Note: the PDK is modified. The flow below ran on IHP SG13G2 with a modified .lib file, in which the cells' delays, pin capacitances and power were randomly rescaled. The results are therefore not those of the original IHP SG13G2. The other PDK files (.lef, .gds, wire RC) are unchanged.

[src/rtl/spi_master_tx_shifter.sv]
// SPI master transmit engine: pops bytes from a valid/ready FIFO read port, frames them with
// CS setup/hold and shifts them out MSB-first with a divided SCK in any CPOL/CPHA mode.
// Bytes already waiting at the end of a byte continue in the same CS frame with no SCK gap.
module spi_master_tx_shifter #(
  parameter int unsigned ClkDiv  = 4,    // clk_i cycles per SCK half-period, >= 1
  parameter int unsigned CsSetup = 2,    // CS-low cycles before the first half-period, >= 1
  parameter int unsigned CsHold  = 2,    // CS-low cycles after the last half-period, >= 1
  parameter bit          CPOL    = 1'b0, // SCK idle level
  parameter bit          CPHA    = 1'b0  // 0: sample on leading edge, 1: on trailing edge
) (
  input  logic       clk_i,
  input  logic       rst_ni,
  input  logic       tx_valid_i,
  input  logic [7:0] tx_data_i,
  output logic       tx_pop_o,
  output logic       spi_sck_o,
  output logic       spi_mosi_o,
  output logic       spi_cs_o,
  output logic       busy_o
);

  localparam int unsigned DivW   = (ClkDiv > 1) ? $clog2(ClkDiv) : 1;
  localparam int unsigned CntMax = (CsSetup > CsHold) ? CsSetup : CsHold;
  localparam int unsigned CntW   = (CntMax > 1) ? $clog2(CntMax) : 1;

  localparam logic [DivW-1:0] DivLast   = DivW'(ClkDiv - 1);
  localparam logic [CntW-1:0] SetupLast = CntW'(CsSetup - 1);
  localparam logic [CntW-1:0] HoldLast  = CntW'(CsHold - 1);

  typedef enum logic [1:0] {StIdle, StSetup, StShift, StHold} state_e;

  state_e          state_q;
  logic [7:0]      shreg_q;
  logic [3:0]      half_q;
  logic [DivW-1:0] div_q;
  logic [CntW-1:0] cnt_q;
  logic            sck_q;
  logic            mosi_q;
  logic            cs_q;
  logic            busy_q;

  logic            half_end;
  logic            last_half;
  logic            shift_edge;

  assign half_end  = (div_q == DivLast);
  assign last_half = half_end && (half_q == 4'd15);

  // Even halves end on a leading edge, odd halves on a trailing edge. Data moves on the edge
  // opposite to the sampling edge, skipping the very first (CPHA=1) or very last (CPHA=0) one.
  assign shift_edge = CPHA ? (!half_q[0] && (half_q != 4'd0))
                           : ( half_q[0] && (half_q != 4'd15));

  // The pop is combinational so the FIFO head is captured in the same cycle it is acknowledged.
  assign tx_pop_o = tx_valid_i && ((state_q == StIdle) || ((state_q == StShift) && last_half));

  assign spi_sck_o  = sck_q;
  assign spi_mosi_o = mosi_q;
  assign spi_cs_o   = cs_q;
  assign busy_o     = busy_q;

  // Framing FSM with counters and registered line outputs.
  always_ff @(posedge clk_i or negedge rst_ni) begin
    if (!rst_ni) begin
      state_q <= StIdle;
      shreg_q <= 8'h00;
      half_q  <= 4'd0;
      div_q   <= '0;
      cnt_q   <= '0;
      sck_q   <= CPOL;
      mosi_q  <= 1'b0;
      cs_q    <= 1'b1;
      busy_q  <= 1'b0;
    end else begin
      case (state_q)
        StIdle: begin
          if (tx_valid_i) begin
            state_q <= StSetup;
            shreg_q <= tx_data_i;
            mosi_q  <= tx_data_i[7];
            cs_q    <= 1'b0;
            busy_q  <= 1'b1;
            cnt_q   <= '0;
          end
        end
        StSetup: begin
          if (cnt_q == SetupLast) begin
            state_q <= StShift;
            cnt_q   <= '0;
            half_q  <= 4'd0;
            div_q   <= '0;
          end else begin
            cnt_q <= cnt_q + CntW'(1);
          end
        end
        StShift: begin
          if (half_end) begin
            div_q <= '0;
            sck_q <= ~sck_q;
            if (half_q == 4'd15) begin
              if (tx_valid_i) begin
                // Back-to-back byte: same frame, SCK cadence unbroken.
                shreg_q <= tx_data_i;
                mosi_q  <= tx_data_i[7];
                half_q  <= 4'd0;
              end else begin
                state_q <= StHold;
                cnt_q   <= '0;
              end
            end else begin
              half_q <= half_q + 4'd1;
              if (shift_edge) begin
                shreg_q <= {shreg_q[6:0], 1'b0};
                mosi_q  <= shreg_q[6];
              end
            end
          end else begin
            div_q <= div_q + DivW'(1);
          end
        end
        StHold: begin
          if (cnt_q == HoldLast) begin
            state_q <= StIdle;
            cnt_q   <= '0;
            cs_q    <= 1'b1;
            sck_q   <= CPOL;
            mosi_q  <= 1'b0;
            busy_q  <= 1'b0;
          end else begin
            cnt_q <= cnt_q + CntW'(1);
          end
        end
        default: state_q <= StIdle;
      endcase
    end
  end

endmodule

[config.mk]
export PLATFORM = ihp-sg13g2
export DESIGN_NAME = spi_master_tx_shifter
export DESIGN_NICKNAME = d
export VERILOG_FILES = /design/src/rtl/spi_master_tx_shifter.sv
export SDC_FILE = /design/constraint.sdc
export NUM_CORES = 1
export LEC_CHECK = 0
export BUFFER_PORTS_ARGS = -buffer_cell sg13g2_buf_2
export CORE_AREA = 20 20 102 105
export DETAILED_ROUTE_END_ITERATION = 10
export DIE_AREA = 0 0 122 125
export LIB_FILES = /design/modified/sg13g2_stdcell_typ_1p20V_25C.lib
export PLACE_DENSITY = 0.53
export SETUP_SLACK_MARGIN = 0.2
export SLEW_MARGIN = 20
export SYNTH_ARGS = -nofsm -noshare
export SYNTH_HDL_FRONTEND = slang
export SYNTH_SLANG_ARGS = --single-unit
[constraint.sdc]
create_clock -name clk_i -period 1.6 [get_ports clk_i]
set_clock_uncertainty 0.05 [all_clocks]
set_input_delay 0.08 -clock clk_i [delete_from_list [all_inputs] [get_ports clk_i]]
set_output_delay 0.08 -clock clk_i [all_outputs]
set_load 0.05 [all_outputs]
[ihp-sg13g2_excerpts/config.mk]
# Excerpt of ihp-sg13g2/config.mk
# The design's config.mk overrides what is set with ?=.
export DONT_USE_CELLS += \
sg13g2_lgcp_1 \
sg13g2_sighold \
sg13g2_slgcp_1 \
sg13g2_dfrbp_2
export IO_PLACER_V ?= Metal2
export IO_PLACER_H ?= Metal3
export CORE_MARGIN ?= 17.5
export PLACE_DENSITY ?= 0.65
export MIN_ROUTING_LAYER    ?= Metal2
export MAX_ROUTING_LAYER    ?= Metal5
[ihp-sg13g2_excerpts/tech.lef]
# Excerpt of ihp-sg13g2/lef/sg13g2_tech.lef
LAYER Metal1
  TYPE ROUTING ;
  DIRECTION HORIZONTAL ;
  PITCH 0.42 ;
  WIDTH 0.16 ;
END Metal1
LAYER Metal2
  TYPE ROUTING ;
  DIRECTION VERTICAL ;
  PITCH 0.48 ;
  WIDTH 0.20 ;
END Metal2
LAYER Metal3
  TYPE ROUTING ;
  DIRECTION HORIZONTAL ;
  PITCH 0.42 ;
  WIDTH 0.20 ;
END Metal3
LAYER Metal4
  TYPE ROUTING ;
  DIRECTION VERTICAL ;
  PITCH 0.48 ;
  WIDTH 0.20 ;
END Metal4
LAYER Metal5
  TYPE ROUTING ;
  DIRECTION HORIZONTAL ;
  PITCH 0.42 ;
  WIDTH 0.20 ;
END Metal5
# Excerpt of ihp-sg13g2/lef/sg13g2_stdcell.lef
SITE CoreSite
  CLASS CORE ;
  SIZE 0.48 BY 3.78 ;
END CoreSite
[ihp-sg13g2_excerpts/setRC.tcl]
# Excerpt of ihp-sg13g2/setRC.tcl
# kohm/um and pF/um, for estimates until the routed wires are extracted.
set_layer_rc -layer Metal2 -resistance 2.53519E-03 -capacitance 1.69121E-04
set_layer_rc -layer Metal3 -resistance 1.54329E-03 -capacitance 1.82832E-04
set_layer_rc -layer Metal4 -resistance 6.31424E-04 -capacitance 1.66454E-04
set_layer_rc -layer Metal5 -resistance 6.84051E-04 -capacitance 8.57431E-05
set_wire_rc -signal -resistance 2.07259E-03 -capacitance 1.73072E-04
set_wire_rc -clock -resistance 2.48603E-03 -capacitance 1.44812E-04
[ihp-sg13g2_excerpts/modified/cells.lib]
/* Modified .lib (not the original IHP SG13G2 values) */
/* Excerpt of the modified library that the flow read. Cells: for some kinds of gate, the type with
   the most instances after synthesis (run 1). Some cells of the worst setup path after synthesis
   (run 1) are included. Some of that path's arcs have their delay table, with only the index points
   near the path's slews and loads. Where several tables fit an arc's edges, the slowest sets its
   delay; tables that set no delay on this path are left out. Further tables are examples, with
   their first few index points only. Other cells, attributes and tables are omitted. */
/* /design/modified/sg13g2_stdcell_typ_1p20V_25C.lib (modified) */
library (sg13g2_stdcell_typ_1p20V_25C) {
  delay_model : table_lookup;
  capacitive_load_unit (1,pf);
  leakage_power_unit : "1pW";
  time_unit : "1ns";
  voltage_unit : "1V";
  nom_voltage : 1.2;
  power_lut_template (POWER_7x7ds1) {
    variable_1 : input_transition_time;
    variable_2 : total_output_net_capacitance;
  }
  lu_table_template (TIMING_DELAY_7x7ds1) {
    variable_1 : input_net_transition;
    variable_2 : total_output_net_capacitance;
  }
  power_lut_template (passive_POWER_7x1ds1) {
    variable_1 : input_transition_time;
  }
  cell (sg13g2_a21o_1) {
    area : 12.7008;
    pin (X) {
      direction : "output";
      function : "((A1*A2)+B1)";
      timing () {
        related_pin : "A2";
        timing_sense : positive_unate;
        timing_type : combinational;
        when : "!B1";
        cell_fall (TIMING_DELAY_7x7ds1) {
          index_1 ("0.0186, 0.0966");
          index_2 ("0.001, 0.0234");
          values ( \
            "0.0824535, 0.135327", \
            "0.108079, 0.161492" \
          );
        }
      }
    }
    pin (A1) {
      direction : "input";
      capacitance : 0.00380461;
    }
    pin (A2) {
      direction : "input";
      capacitance : 0.00393028;
    }
    pin (B1) {
      direction : "input";
      capacitance : 0.00368428;
    }
  }
  cell (sg13g2_a22oi_1) {
    area : 10.8486;
    cell_leakage_power : 87.485;
    pin (Y) {
      direction : "output";
      function : "!((A1*A2)+(B1*B2))";
    }
    pin (A1) {
      direction : "input";
      capacitance : 0.00434505;
    }
    pin (A2) {
      direction : "input";
      capacitance : 0.00433397;
    }
    pin (B1) {
      direction : "input";
      capacitance : 0.00425302;
    }
    pin (B2) {
      direction : "input";
      capacitance : 0.00422155;
    }
  }
  cell (sg13g2_and4_1) {
    area : 14.5152;
    cell_leakage_power : 109.374;
    pin (X) {
      direction : "output";
      function : "(A*B*C*D)";
      timing () {
        related_pin : "A";
        timing_sense : positive_unate;
        timing_type : combinational;
        cell_rise (TIMING_DELAY_7x7ds1) {
          index_1 ("0.0186, 0.0966, 0.174");
          index_2 ("0.001, 0.0234");
          values ( \
            "0.0898886, 0.155354", \
            "0.113649, 0.179656", \
            "0.133056, 0.199787" \
          );
        }
      }
    }
    pin (A) {
      direction : "input";
      capacitance : 0.00241717;
    }
    pin (B) {
      direction : "input";
      capacitance : 0.00254571;
    }
    pin (C) {
      direction : "input";
      capacitance : 0.00254101;
    }
    pin (D) {
      direction : "input";
      capacitance : 0.00254913;
    }
  }
  cell (sg13g2_buf_2) {
    area : 9.072;
    cell_leakage_power : 98.0343;
    pin (X) {
      direction : "output";
      function : "A";
      timing () {
        related_pin : "A";
        timing_sense : positive_unate;
        timing_type : combinational;
        cell_fall (TIMING_DELAY_7x7ds1) {
          index_1 ("0.0186, 0.0966, 0.174");
          index_2 ("0.001, 0.0468");
          values ( \
            "0.0677629, 0.13605", \
            "0.108035, 0.177765", \
            "0.134512, 0.206357" \
          );
        }
      }
    }
    pin (A) {
      direction : "input";
      capacitance : 0.00348362;
    }
  }
  cell (sg13g2_dfrbpq_1) {
    area : 48.9888;
    cell_leakage_power : 255.258;
    pin (Q) {
      direction : "output";
      function : "IQ";
      timing () {
        related_pin : "CLK";
        timing_sense : non_unate;
        timing_type : rising_edge;
        cell_rise (TIMING_DELAY_7x7ds1) {
          index_1 ("0.0186, 0.0966, 0.174");
          index_2 ("0.0234, 0.039");
          values ( \
            "0.152874, 0.182762", \
            "0.179194, 0.209162", \
            "0.196822, 0.226783" \
          );
        }
      }
    }
    pin (CLK) {
      direction : "input";
      capacitance : 0.00360058;
      internal_power () {
        rise_power (passive_POWER_7x1ds1) {
          index_1 ("0.0186, 0.0966");
          values ( \
            "0.0223145, 0.0215342" \
          );
        }
      }
    }
    pin (D) {
      direction : "input";
      capacitance : 0.00184551;
    }
    pin (RESET_B) {
      direction : "input";
      capacitance : 0.00661266;
    }
    ff (IQ,IQN) {
      clear : "RESET_B'";
      clocked_on : "CLK";
      next_state : "D";
    }
  }
  cell (sg13g2_inv_1) {
    area : 5.4432;
    cell_leakage_power : 40.9521;
    pin (Y) {
      direction : "output";
      function : "!(A)";
      timing () {
        related_pin : "A";
        timing_sense : negative_unate;
        timing_type : combinational;
        cell_rise (TIMING_DELAY_7x7ds1) {
          index_1 ("0.0186, 0.0966, 0.174");
          index_2 ("0.001, 0.0234, 0.039");
          values ( \
            "0.0164518, 0.0679175, 0.10251", \
            "0.0318667, 0.101903, 0.137874", \
            "0.0395674, 0.128824, 0.16899" \
          );
        }
      }
    }
    pin (A) {
      direction : "input";
      capacitance : 0.0031542;
    }
  }
  cell (sg13g2_mux2_1) {
    area : 18.144;
    cell_leakage_power : 147.803;
    pin (X) {
      direction : "output";
      function : "(!S*A0)+(S*A1)";
      timing () {
        related_pin : "A0";
        timing_sense : positive_unate;
        timing_type : combinational;
        cell_rise (TIMING_DELAY_7x7ds1) {
          index_1 ("0.0186, 0.0966");
          index_2 ("0.001, 0.0234");
          values ( \
            "0.049768, 0.0942547", \
            "0.0721395, 0.116836" \
          );
        }
      }
    }
    pin (A0) {
      direction : "input";
      capacitance : 0.00289177;
    }
    pin (A1) {
      direction : "input";
      capacitance : 0.00299999;
    }
    pin (S) {
      direction : "input";
      capacitance : 0.00525232;
    }
  }
  cell (sg13g2_nand3_1) {
    area : 9.072;
    cell_leakage_power : 47.0798;
    pin (Y) {
      direction : "output";
      function : "!(A*B*C)";
      timing () {
        related_pin : "A";
        timing_sense : negative_unate;
        timing_type : combinational;
        cell_fall (TIMING_DELAY_7x7ds1) {
          index_1 ("0.0186, 0.0966");
          index_2 ("0.001, 0.0234");
          values ( \
            "0.0320686, 0.131577", \
            "0.050677, 0.158469" \
          );
        }
      }
      internal_power () {
        related_pin : "C";
        rise_power (POWER_7x7ds1) {
          index_1 ("0.0186, 0.0966, 0.174");
          index_2 ("0.001, 0.0234");
          values ( \
            "0.00365554, 0.00367407", \
            "0.00332554, 0.00350823", \
            "0.00341863, 0.00342056" \
          );
        }
      }
    }
    pin (A) {
      direction : "input";
      capacitance : 0.00285097;
    }
    pin (B) {
      direction : "input";
      capacitance : 0.0029794;
    }
    pin (C) {
      direction : "input";
      capacitance : 0.00294938;
    }
  }
  cell (sg13g2_nor2_1) {
    area : 7.2576;
    cell_leakage_power : 70.485;
    pin (Y) {
      direction : "output";
      function : "!(A+B)";
      timing () {
        related_pin : "A";
        timing_sense : negative_unate;
        timing_type : combinational;
        cell_rise (TIMING_DELAY_7x7ds1) {
          index_1 ("0.0186, 0.0966, 0.174");
          index_2 ("0.001, 0.0234");
          values ( \
            "0.0465622, 0.191938", \
            "0.0728278, 0.226484", \
            "0.0870995, 0.256628" \
          );
        }
      }
    }
    pin (A) {
      direction : "input";
      capacitance : 0.00307109;
    }
    pin (B) {
      direction : "input";
      capacitance : 0.00294825;
    }
  }
  cell (sg13g2_o21ai_1) {
    area : 9.072;
    cell_leakage_power : 83.5824;
    pin (Y) {
      direction : "output";
      function : "!((A1+A2)*B1)";
      timing () {
        related_pin : "B1";
        timing_sense : negative_unate;
        timing_type : combinational;
        when : "(!A1 * A2)";
        cell_fall (TIMING_DELAY_7x7ds1) {
          index_1 ("0.0966, 0.174, 0.3294");
          index_2 ("0.001, 0.0234, 0.039");
          values ( \
            "0.0441341, 0.141818, 0.197917", \
            "0.0536266, 0.170846, 0.23075", \
            "0.0657715, 0.215607, 0.285756" \
          );
        }
      }
      internal_power () {
        related_pin : "B1";
        rise_power (POWER_7x7ds1) {
          index_1 ("0.0186, 0.0966");
          index_2 ("0.001, 0.0234, 0.039");
          values ( \
            "0.00271004, 0.00353186, 0.00351966", \
            "0.00246462, 0.00315416, 0.00321652" \
          );
        }
      }
    }
    pin (A1) {
      direction : "input";
      capacitance : 0.00333783;
    }
    pin (A2) {
      direction : "input";
      capacitance : 0.00330719;
    }
    pin (B1) {
      direction : "input";
      capacitance : 0.00317753;
    }
  }
  cell (sg13g2_or3_1) {
    area : 12.7008;
    cell_leakage_power : 51.2077;
    pin (X) {
      direction : "output";
      function : "(A+B+C)";
      timing () {
        related_pin : "A";
        timing_sense : positive_unate;
        timing_type : combinational;
        cell_rise (TIMING_DELAY_7x7ds1) {
          index_1 ("0.0186, 0.0966");
          index_2 ("0.001, 0.0234, 0.039");
          values ( \
            "0.0568096, 0.116333, 0.154798", \
            "0.092789, 0.15266, 0.191089" \
          );
        }
      }
    }
    pin (A) {
      direction : "input";
      capacitance : 0.00298336;
    }
    pin (B) {
      direction : "input";
      capacitance : 0.00290677;
    }
    pin (C) {
      direction : "input";
      capacitance : 0.00276354;
    }
  }
  cell (sg13g2_xnor2_1) {
    area : 14.5152;
    cell_leakage_power : 130.494;
    pin (Y) {
      direction : "output";
      function : "!(A^B)";
      timing () {
        related_pin : "A";
        timing_sense : non_unate;
        timing_type : combinational;
        cell_rise (TIMING_DELAY_7x7ds1) {
          index_1 ("0.0186, 0.0966, 0.174");
          index_2 ("0.001, 0.0234");
          values ( \
            "0.0451488, 0.154724", \
            "0.0680084, 0.181424", \
            "0.0822092, 0.204485" \
          );
        }
      }
    }
    pin (A) {
      direction : "input";
      capacitance : 0.00697102;
    }
    pin (B) {
      direction : "input";
      capacitance : 0.0063095;
    }
  }
}
(results with the modified .lib)
==> Yosys cells after proc, flatten, opt, wreduce, memory -nomap -nowiden <==
Index checks and enable logic that the tools add are counted.
{ "totals": {"reg_bits": 21, "input_bits": 11} }
{ "op_classes": {"n_addsub": 3, "n_eq_ne": 14, "mux": 37, "n_bitwise": 1, "reduce_logical": 20} }
{ "op_table": {"columns": ["op", "count"], "rows": [
  ["two-way mux 8 bit", 4],
  ["two-way mux 4 bit", 4],
  ["one-hot mux 8 bit (2 select lines)", 1],
  ["two-way mux 2 bit", 7],
  ["two-way mux 1 bit", 13],
  ["inequality test 2 bit, second input constant", 6],
  ["AND reduction 4 bit", 3],
  ["AND reduction 3 bit", 3],
  ["one-hot mux 2 bit (4 select lines)", 1],
  ["one-hot mux 4 bit (2 select lines)", 1],
  ["nonzero test 2 bit", 4],
  ["== test 2 bit, second input constant", 3],
  ["inequality test 3 bit, second input constant", 2],
  ["one-hot mux 1 bit (2 select lines)", 3],
  ["one-hot mux 1 bit (3 select lines)", 2],
  ["AND reduction 6 bit", 1],
  ["adder 4 x 1 -> 4 bit, second input constant", 1],
  ["== test 4 bit, second input constant", 1],
  ["logical AND 1 bit", 4],
  ["inequality test 4 bit, second input constant", 1],
  ["one-hot mux 2 bit (2 select lines)", 1],
  ["nonzero test 3 bit", 1],
  ["adder 2 x 1 -> 2 bit, second input constant", 1],
  ["== test 2 x 1 -> 1 bit, second input constant", 1],
  ["other kinds (6)", 6]
]} }

==> Logic depth before layout (Yosys ltp) <==
Gate-level depths: netlist (run 1).
{ "logic_depth": {"depth_word": 6, "depth_mapped": 6, "depth_no_buf": 4} }

==> Least setup slack after synthesis (run 1) <==
Ideal clock, no wire load.
{ "synth_path": {"path_type": "register to register", "start": "register half_q[0]", "end": "register shreg_q[0]", "setup_time_ns": 0.081, "t_arrival_ns": 0.664, "t_required_ns": 1.469, "slack_ns": 0.804, "stages_incl_launch_ff": 6, "path_buffers": 1, "path_cell_list": "dfrbpq_1 > nand3_1 > a21oi_2 > o21ai_1 > buf_2 > a21o_1"} }
{ "synth_via": {"elab_chain_len": 4, "elab_cells_between_ends": 8} }
{ "synth_rtl": {"columns": ["item", "line_no", "source"], "rows": [
  ["start: declaration", "34", "logic [3:0] half_q;"],
  ["start signal: assignment", "111", "half_q <= half_q + 4'd1;"],
  ["== test 4 bit or inequality test 4 bit (tied branches)", "100, 52", null],
  ["two-way mux 8 bit or logical AND 1 bit (tied branches)", "100, 52", null],
  ["two-way mux 8 bit or inequality test 3 bit (tied branches)", null, null],
  ["one-hot mux 8 bit (2 select lines) or AND reduction 3 bit (tied branches)", null, null],
  ["end signal: assignment", "79", "shreg_q <= tx_data_i;"],
  ["end signal: assignment", "103", "shreg_q <= tx_data_i;"],
  ["end signal: assignment", "113", "shreg_q <= {shreg_q[6:0], 1'b0};"],
  ["end: declaration", "33", "logic [7:0] shreg_q;"]
]} }
Parallel ways exist; a longest one is shown, timed or not. The select of a mux whose other input is x is not followed.
A chain may end at the register's enable or synchronous reset.

==> Worst setup path in the final report (run 1) <==
{ "layout_path": {"start": "register half_q[0]", "end": "output port tx_pop_o"} }
{ "layout_via": {"elab_chain_len": 5} }
{ "layout_rtl": {"columns": ["item", "line_no", "source"], "rows": [
  ["== test 4 bit", "47", "assign last_half = half_end && (half_q == 4'd15);"],
  ["logical AND 1 bit", "47", null],
  ["logical AND 1 bit", "55", "assign tx_pop_o = tx_valid_i && ((state_q == StIdle) || ((state_q == StShift) && last_half));"],
  ["logical OR 1 bit", "55", null],
  ["logical AND 1 bit", "55", null],
  ["end: declaration", "15", "output logic tx_pop_o,"]
]} }
No other way between the ends.

==> Use of the excerpt's cells after synthesis (run 1) <==
{ "synth_cells_by_type": {"columns": ["cell_type", "count", "total_area_um2"], "rows": [
  ["dfrbpq_1", 20, 979.8],
  ["nand3_1", 16, 145.2],
  ["inv_1", 14, 76.2],
  ["o21ai_1", 13, 117.9],
  ["a22oi_1", 8, 86.8],
  ["a21o_1", 6, 76.2],
  ["nor2_1", 4, 29.0],
  ["mux2_1", 3, 54.4],
  ["buf_2", 2, 18.1],
  ["and4_1", 1, 14.5],
  ["xnor2_1", 1, 14.5],
  ["or3_1", 1, 12.7],
  ["types not in the excerpt (14)", 32, 323.0],
  ["all cells", 121, 1948.4]
]} }

==> Slew, load and delay along the worst setup path after synthesis (run 1) <==
Ideal clock, no wire load.
{ "synth_path_start": {"path_type": "register to register", "launch_clock_arrival_ns": 0.0000} }
{ "synth_path_arcs": {"columns": ["cell_type", "arc", "edges", "input_transition_ns", "fanout", "output_load_pF", "arc_delay_ns", "out_arrival_ns"], "rows": [
  ["dfrbpq_1", "CLK -> Q", "rise -> rise", 0.0000, 8, 0.0254, 0.1503, 0.1503],
  ["nand3_1", "A -> Y", "rise -> fall", 0.0766, 2, 0.0122, 0.0990, 0.2493],
  ["a21oi_2", "A2 -> Y", "fall -> rise", 0.0943, 7, 0.0291, 0.1343, 0.3836],
  ["o21ai_1", "B1 -> Y", "rise -> fall", 0.1221, 1, 0.0034, 0.0585, 0.4422],
  ["buf_2", "A -> X", "fall -> fall", 0.0437, 7, 0.0292, 0.1231, 0.5653],
  ["a21o_1", "A2 -> X", "fall -> fall", 0.0633, 1, 0.0019, 0.0992, 0.6645]
]} }
{ "synth_capture": {"t_arrival_ns": 0.6645, "t_required_ns": 1.4687, "slack_ns": 0.8042} }

(results with the modified .lib)
==> results.toml, run 1 <==
[timing]
max_freq_ghz = 0.8191
maxSlewViolCount = 0
fin_ws_ps = 379.2
setup-tns-final_ps = 0
post-route-period-util_pct = 76.30
worstMarginPinSlew_ps = 355.4
drv_fanout = 0
period_needed_ps = 1221
setup_violations = 0
hold_viol_final = 0
rsz0062_at_grt = "false"
slew_headroom_pct = 85.82

[clock_network]
clk-insertion-delay-late_ps = 220
clock-sinks = 20
cts_setup_buffers = 0
postCtsHoldBufs = 0
cts_tree = "done"
clock-root-buffer = "buf_4"
cts_resized = 0
h-tree-depth = 2
cts.clk_slew.worst_paths_ps = 50
numCtsBuffers = 5
cts_buffer_depth = 2

[synth]
synth_largest_area_cell = "dfrbpq_1"
yosys_register_bits = 20
syn_area_sq_mm = 0.001949
synthCells = 121
yosysSeqAreaShare_pct = 50.29
synthTopCellsByArea = "dfrbpq_1, nand3_1, o21ai_1, a22oi_1, inv_1"
syn_area_per_cell_sq_um = 16.10
yosys_warnings = 1
synth.distinct_cells = 26
synth_top_area_share_pct = 50.29
syn_nets = 132

[power]
p_leak_nw = 177.7
p_per_area_mw_per_mm2 = 755.9
vdd_drop_max_uv = 3552

[placed_design]
gp_congestion = 0.4565
dp_slack_ps = 563.2
placed_cells = 139
dp_hpwl_microns = 2730
port_buffers = 15

[critical_path]
rrSetupSlack_ps = 550
cp-end-kind = "primary output"
critPathRequiredTime_ps = 1470
critPathLaunchType = "flip-flop"
cp.arrival_ps = 1090
slowest_delay_ps = 180
slowest_stage = "dfrbpq_1"
critical_path_class = "reg2out"
cp_max_fo = 8
crit_chain = "nand4_1 -> buf_1 -> o21ai_1 -> and3_1 -> buf_2"

[detailed_routing]
ant_nets = 0
drc = 0
routedWlPerCell_microns = 24.44
first_pass_iters = 4
via_per_inst = 6.396
vias = 921
routed_wl_microns = 3520
drtIter0Drc = 55

[layout]
seq_area_sq_um = 979.8
multi_input_area_sq_um = 851.0
finalNonFillerCells = 144
layout.nets = 157
synthToLayoutAreaGrowth_pct = 10.80
fillers = 435
drive_gt1_share_pct = 15.97
num_antenna_cells = 0

[floorplan]
pin_count = 16
core_sq_mm = 0.006477
tapCellCount = 0
initial_core_util_pct = 30.08
die_h_microns = 125
row_count = 21
die_area_sq_mm = 0.01525
die_x_microns = 122

[run_status]
status = "finished, final reports clean"

[global_route]
grt_overflow_total = 0
grt_max_degree = 9
antenna_found_initial = 0
grt_pass1_wl_microns = 5695
grt_pass1_vias = 1012
grt_usage_pct = 3.375

[run]
maxCapViolations = 0

[min_path]
hp-class = "in2async"
[cell families after synthesis]
family / count (synthesis) / share of synthesized area, %
and+or+nand+nor: 44 / 21.23
buffers and inverters: 17 / 6.053
xor gates and xnor gates: 1 / 0.7450
DFF: 20 / 50.29
muxes: 3 / 2.794
AOI/OAI and AO/OA: 36 / 18.89
[cell usage in the layout (no fill, tap or decap), types with 2 or more instances in the layout]
cell      instances
buf_1             6
dfrbpq_1         20
nor4_1            2
nand3_1          16
buf_2            15
nand2_1           5
buf_4             5
inv_1            14
nor2_1            4
mux2_1            3
a21oi_1           8
o21ai_1          13
nor3_1            3
nor2b_1           3
a21o_1            6
a22oi_1           8
nand2b_1          3
[per-layer routing]
metal / wire [microns] / share of wire [%] / track usage, % / vias to the layer above
Metal5: 0 / 0 / 0 / -
Metal4: 23 / 0.65 / 0 / 0
Metal3: 1755 / 50 / 6.223 / 8
Metal2: 1741 / 49 / 7.353 / 422
Metal1: - / - / - / 491
[power breakdown]
group	internal, mW	total [mW]	switching (mW)
clock network	0.163	0.292	0.128
registers	1.32	1.32	0
logic	0.0125	0.0245	0.0120
total	1.49	1.63	0.140
[final timing paths]
check	from	end	cells after the start
setup / recovery	half_q[0]	tx_pop_o	5
hold / removal	rst_ni	cnt_q	1
setup reg to reg	state_q[1]	half_q[3]	5
hold reg to reg	shreg_q[3]	shreg_q[3]	2
max in group asynchronous	rst_ni	half_q[3]	2
min in group clk_i	tx_data_i[6]	shreg_q[6]	3
[layout make-up]
class | instances | share of cell area [%]
Sequential cell | 20 | 45.38
Multi-Input combinational cell | 84 | 39.41
Timing Repair Buffer | 21 | 8.319
Inverter | 14 | 3.529
Clock buffer | 5 | 3.361
[critical path: cells and delay by family, from the launching register on]
| family | cells | cell delay, ps |
|---|---|---|
| AND/OR/NAND/NOR | 2 | 240 |
| flip-flops | 1 | 180 |
| AO/OA/AOI/OAI | 1 | 110 |
| buffers and inverters | 2 | 340 |
[cells in the mapped netlist]
library cell	count
nand3_1	16
nand2b_1	3
nand2_1	5
a21oi_1	8
nand2b_2	1
a21oi_2	1
a22oi_1	8
and3_1	1
and4_1	1
and2_1	1
nor3_1	3
nand4_1	1
buf_2	2
or3_1	1
a21o_1	6
inv_1	14
nor4_1	2
dfrbpq_1	20
o21ai_1	13
buf_8	1
nor2_1	4
xnor2_1	1
nand3b_1	1
mux2_1	3
nor2b_2	1
nor2b_1	3
[state kept, by name, indices dropped and copies added (netlist names)]
name and count:
div_q 2, spi_mosi_o 1, cnt_q 1, busy_o 1, spi_cs_o 1, half_q 4, state_q 2, spi_sck_o 1
shreg_q 7
[stage by stage]
| step | area [sq um] | utilization (%) | hold slack, ps | power, mW |
|---|---|---|---|---|
| detailed placement | 2087 | 32.21 | 159.1 | 1.359 |
| global placement | 2087 | 32.21 | 159.9 | 1.359 |
| finish | 2159 | 33.33 | 15.17 | 1.632 |
| global route | 2159 | 33.33 | 3.620 | 1.660 |
| floorplan | 1949 | - | 96.94 | 1.339 |
| CTS | 2159 | 33.33 | 4.767 | 1.641 |
No activity file was read; power rests on OpenSTA's default activity.
==> run 2, diff against run 1 <==
- PLACE_DENSITY: 0.53 -> 0.54
- clock period: 1.6 -> 1.08 ns (I/O delays scaled with it)
(results with the modified .lib)
==> run 2 against run 1 <==
Against the previous run: combinational power increased by 120%; final cell count increased by 19%; die area unchanged; design area increased by 16%; setup slack got worse by 220 ps; critical path depth decreased by 1.
==> results.toml, run 2 (synthesized netlist as in run 1, its figures left out) <==
[detailed_routing]
drtIter0Drc = 69
vias = 1078
wl_metal4_microns = 170
drc = 0
wl_metal2_microns = 1975
first_pass_iters = 4
routed_wl_microns = 4021
metal3_length_microns = 1875
ant_nets = 0
via_per_inst = 6.267
routedWlPerCell_microns = 23.38

[layout]
largest_reg_flops = 7
layout_commonest_cell = "buf_2"
regMostFlops = "shreg_q"
layout.nets = 185
num_antenna_cells = 0
reg.largest.list = "shreg_q: 7 flops, half_q: 4 flops"
layout_common_cells = "buf_2, buf_1, nand3_1"
drive_gt1_share_pct = 26.74
final_core_util_pct = 38.71
synthToLayoutAreaGrowth_pct = 28.68

[clock_network]
clk-insertion-delay-late_ps = 220
cts_tree = "done"
numCtsBuffers = 5
h-tree-depth = 2
cts.clk_slew.worst_paths_ps = 50
clock-root-buffer = "buf_4"
clock-sinks = 20
cts_buffer_depth = 2

[floorplan]
pin_count = 16
initial_core_util_pct = 30.08
die_x_microns = 122
core_sq_mm = 0.006477
row_count = 21
die_area_sq_mm = 0.01525
tapCellCount = 0
die_h_microns = 125

[critical_path]
cp_max_fo = 3
crit_chain = "nand4_1 -> o21ai_1 -> and3_1 -> buf_8"
slowest_delay_ps = 140
reg2reg_from = "half_q[0]"
rrSetupSlack_ps = 200
critPathRequiredTime_ps = 980
slowest_stage = "dfrbpq_2"
r2r_end = "state_q[0]"
cp.arrival_ps = 820
cp_num_buf_inv = 1
ff2ff_path_depth = 6
cp-end-kind = "primary output"
critical_path.top_delay_family = "simple AND/OR/NAND/NOR gates"
critPathLaunchType = "flip-flop"
critical_path_class = "reg2out"

[min_path]
min_from = "tx_data_i[5]"
hold_path_depth = 3
whs_endpoint = "shreg_q[5]"
hp-class = "in2reg"

[timing]
maxSlewViolCount = 0
worstMarginPinSlew_ps = 191.8
fin_ws_ps = 159.9
setup-tns-final_ps = 0
worst_hold_slack_ps = 8.844
max_freq_ghz = 1.087
hold_viol_final = 0
setup_violations = 0
rsz0062_at_grt = "true"
period_needed_ps = 920.1
slew_headroom_pct = 92.35
drv_fanout = 0
post-route-period-util_pct = 85.19

[placed_design]
dp_slack_ps = 102.0
gp_congestion = 0.4912
dp_hpwl_microns = 2806
port_buffers = 15

[global_route]
grt_pass1_vias = 1046
antenna_found_initial = 0
grt_max_degree = 9
grt_usage_pct = 3.828
grt_overflow_total = 0
grt_pass1_wl_microns = 6415

[power]
vdd_drop_max_uv = 9623
p_per_area_mw_per_mm2 = 973.3
p_leak_nw = 167.1

[run_status]
status = "finished, final reports clean"

[run]
maxCapViolations = 0
-- run 2: per-stage QoR --
stage	cells	area [sq um]	total power [mW]
final	172	2508	2.441
after global placement	141	2105	2.015
after CTS	162	2375	2.449
after global routing	172	2508	2.477
after floorplan	121	1949	1.983
after detailed placement	141	2105	2.015
-- run 2: how the worst max path moves through the flow --
| stage | startpoint | end | depth (start not counted) |
|---|---|---|---|
| 6_report | half_q[0] | tx_pop_o | 4 |
| 2_1_floorplan | half_q[0] | shreg_q[0] | 5 |
| 3_5_place_dp | half_q[0] | shreg_q[0] | 4 |
| 4_1_cts | state_q[0] | half_q[3] | 4 |
| 5_1_grt | div_q[0] | tx_pop_o | 5 |
| 3_3_place_gp | half_q[0] | shreg_q[0] | 4 |
-- run 2: worst register-to-register path: stages, from the launching register on --
cell and delay [ps]:
dfrbpq_2 140, nand4_1 120, buf_1 110, buf_2 100
or3_1 150, nand3_1 40, nor2b_1 90
-- run 2: area by class of cell --
class	count	area [sq um]
Fill cell	418	3970
Sequential cell	20	992.5
Multi-Input combinational cell	84	865.5
Timing Repair Buffer	49	499.0
Inverter	14	78.02
Clock buffer	5	72.58
-- run 2: power breakdown --
| part | internal (mW) | switching [mW] |
|---|---|---|
| Sequential | 1.95 | 0 |
| Clock | 0.242 | 0.192 |
| Combinational | 0.0333 | 0.0201 |
| Total | 2.23 | 0.212 |
-- run 2: layer usage --
metal   up-vias  part of all wire [%]  track usage (%)
Metal3       35                    47            6.586
Metal2      488                    49            8.933
Metal4        0                   4.2                0
Metal1      555                     -                -
Metal5        -                     0                0
-- run 2: what timing repair did --
action | CTS | global route
resized for setup | 11 | 13
setup buffers | 11 | 10
hold buffers | 5 | 0
setup endpoints to repair | 12 | 13
hold endpoints to repair | 8 | 0
pin swaps | 7 | 13
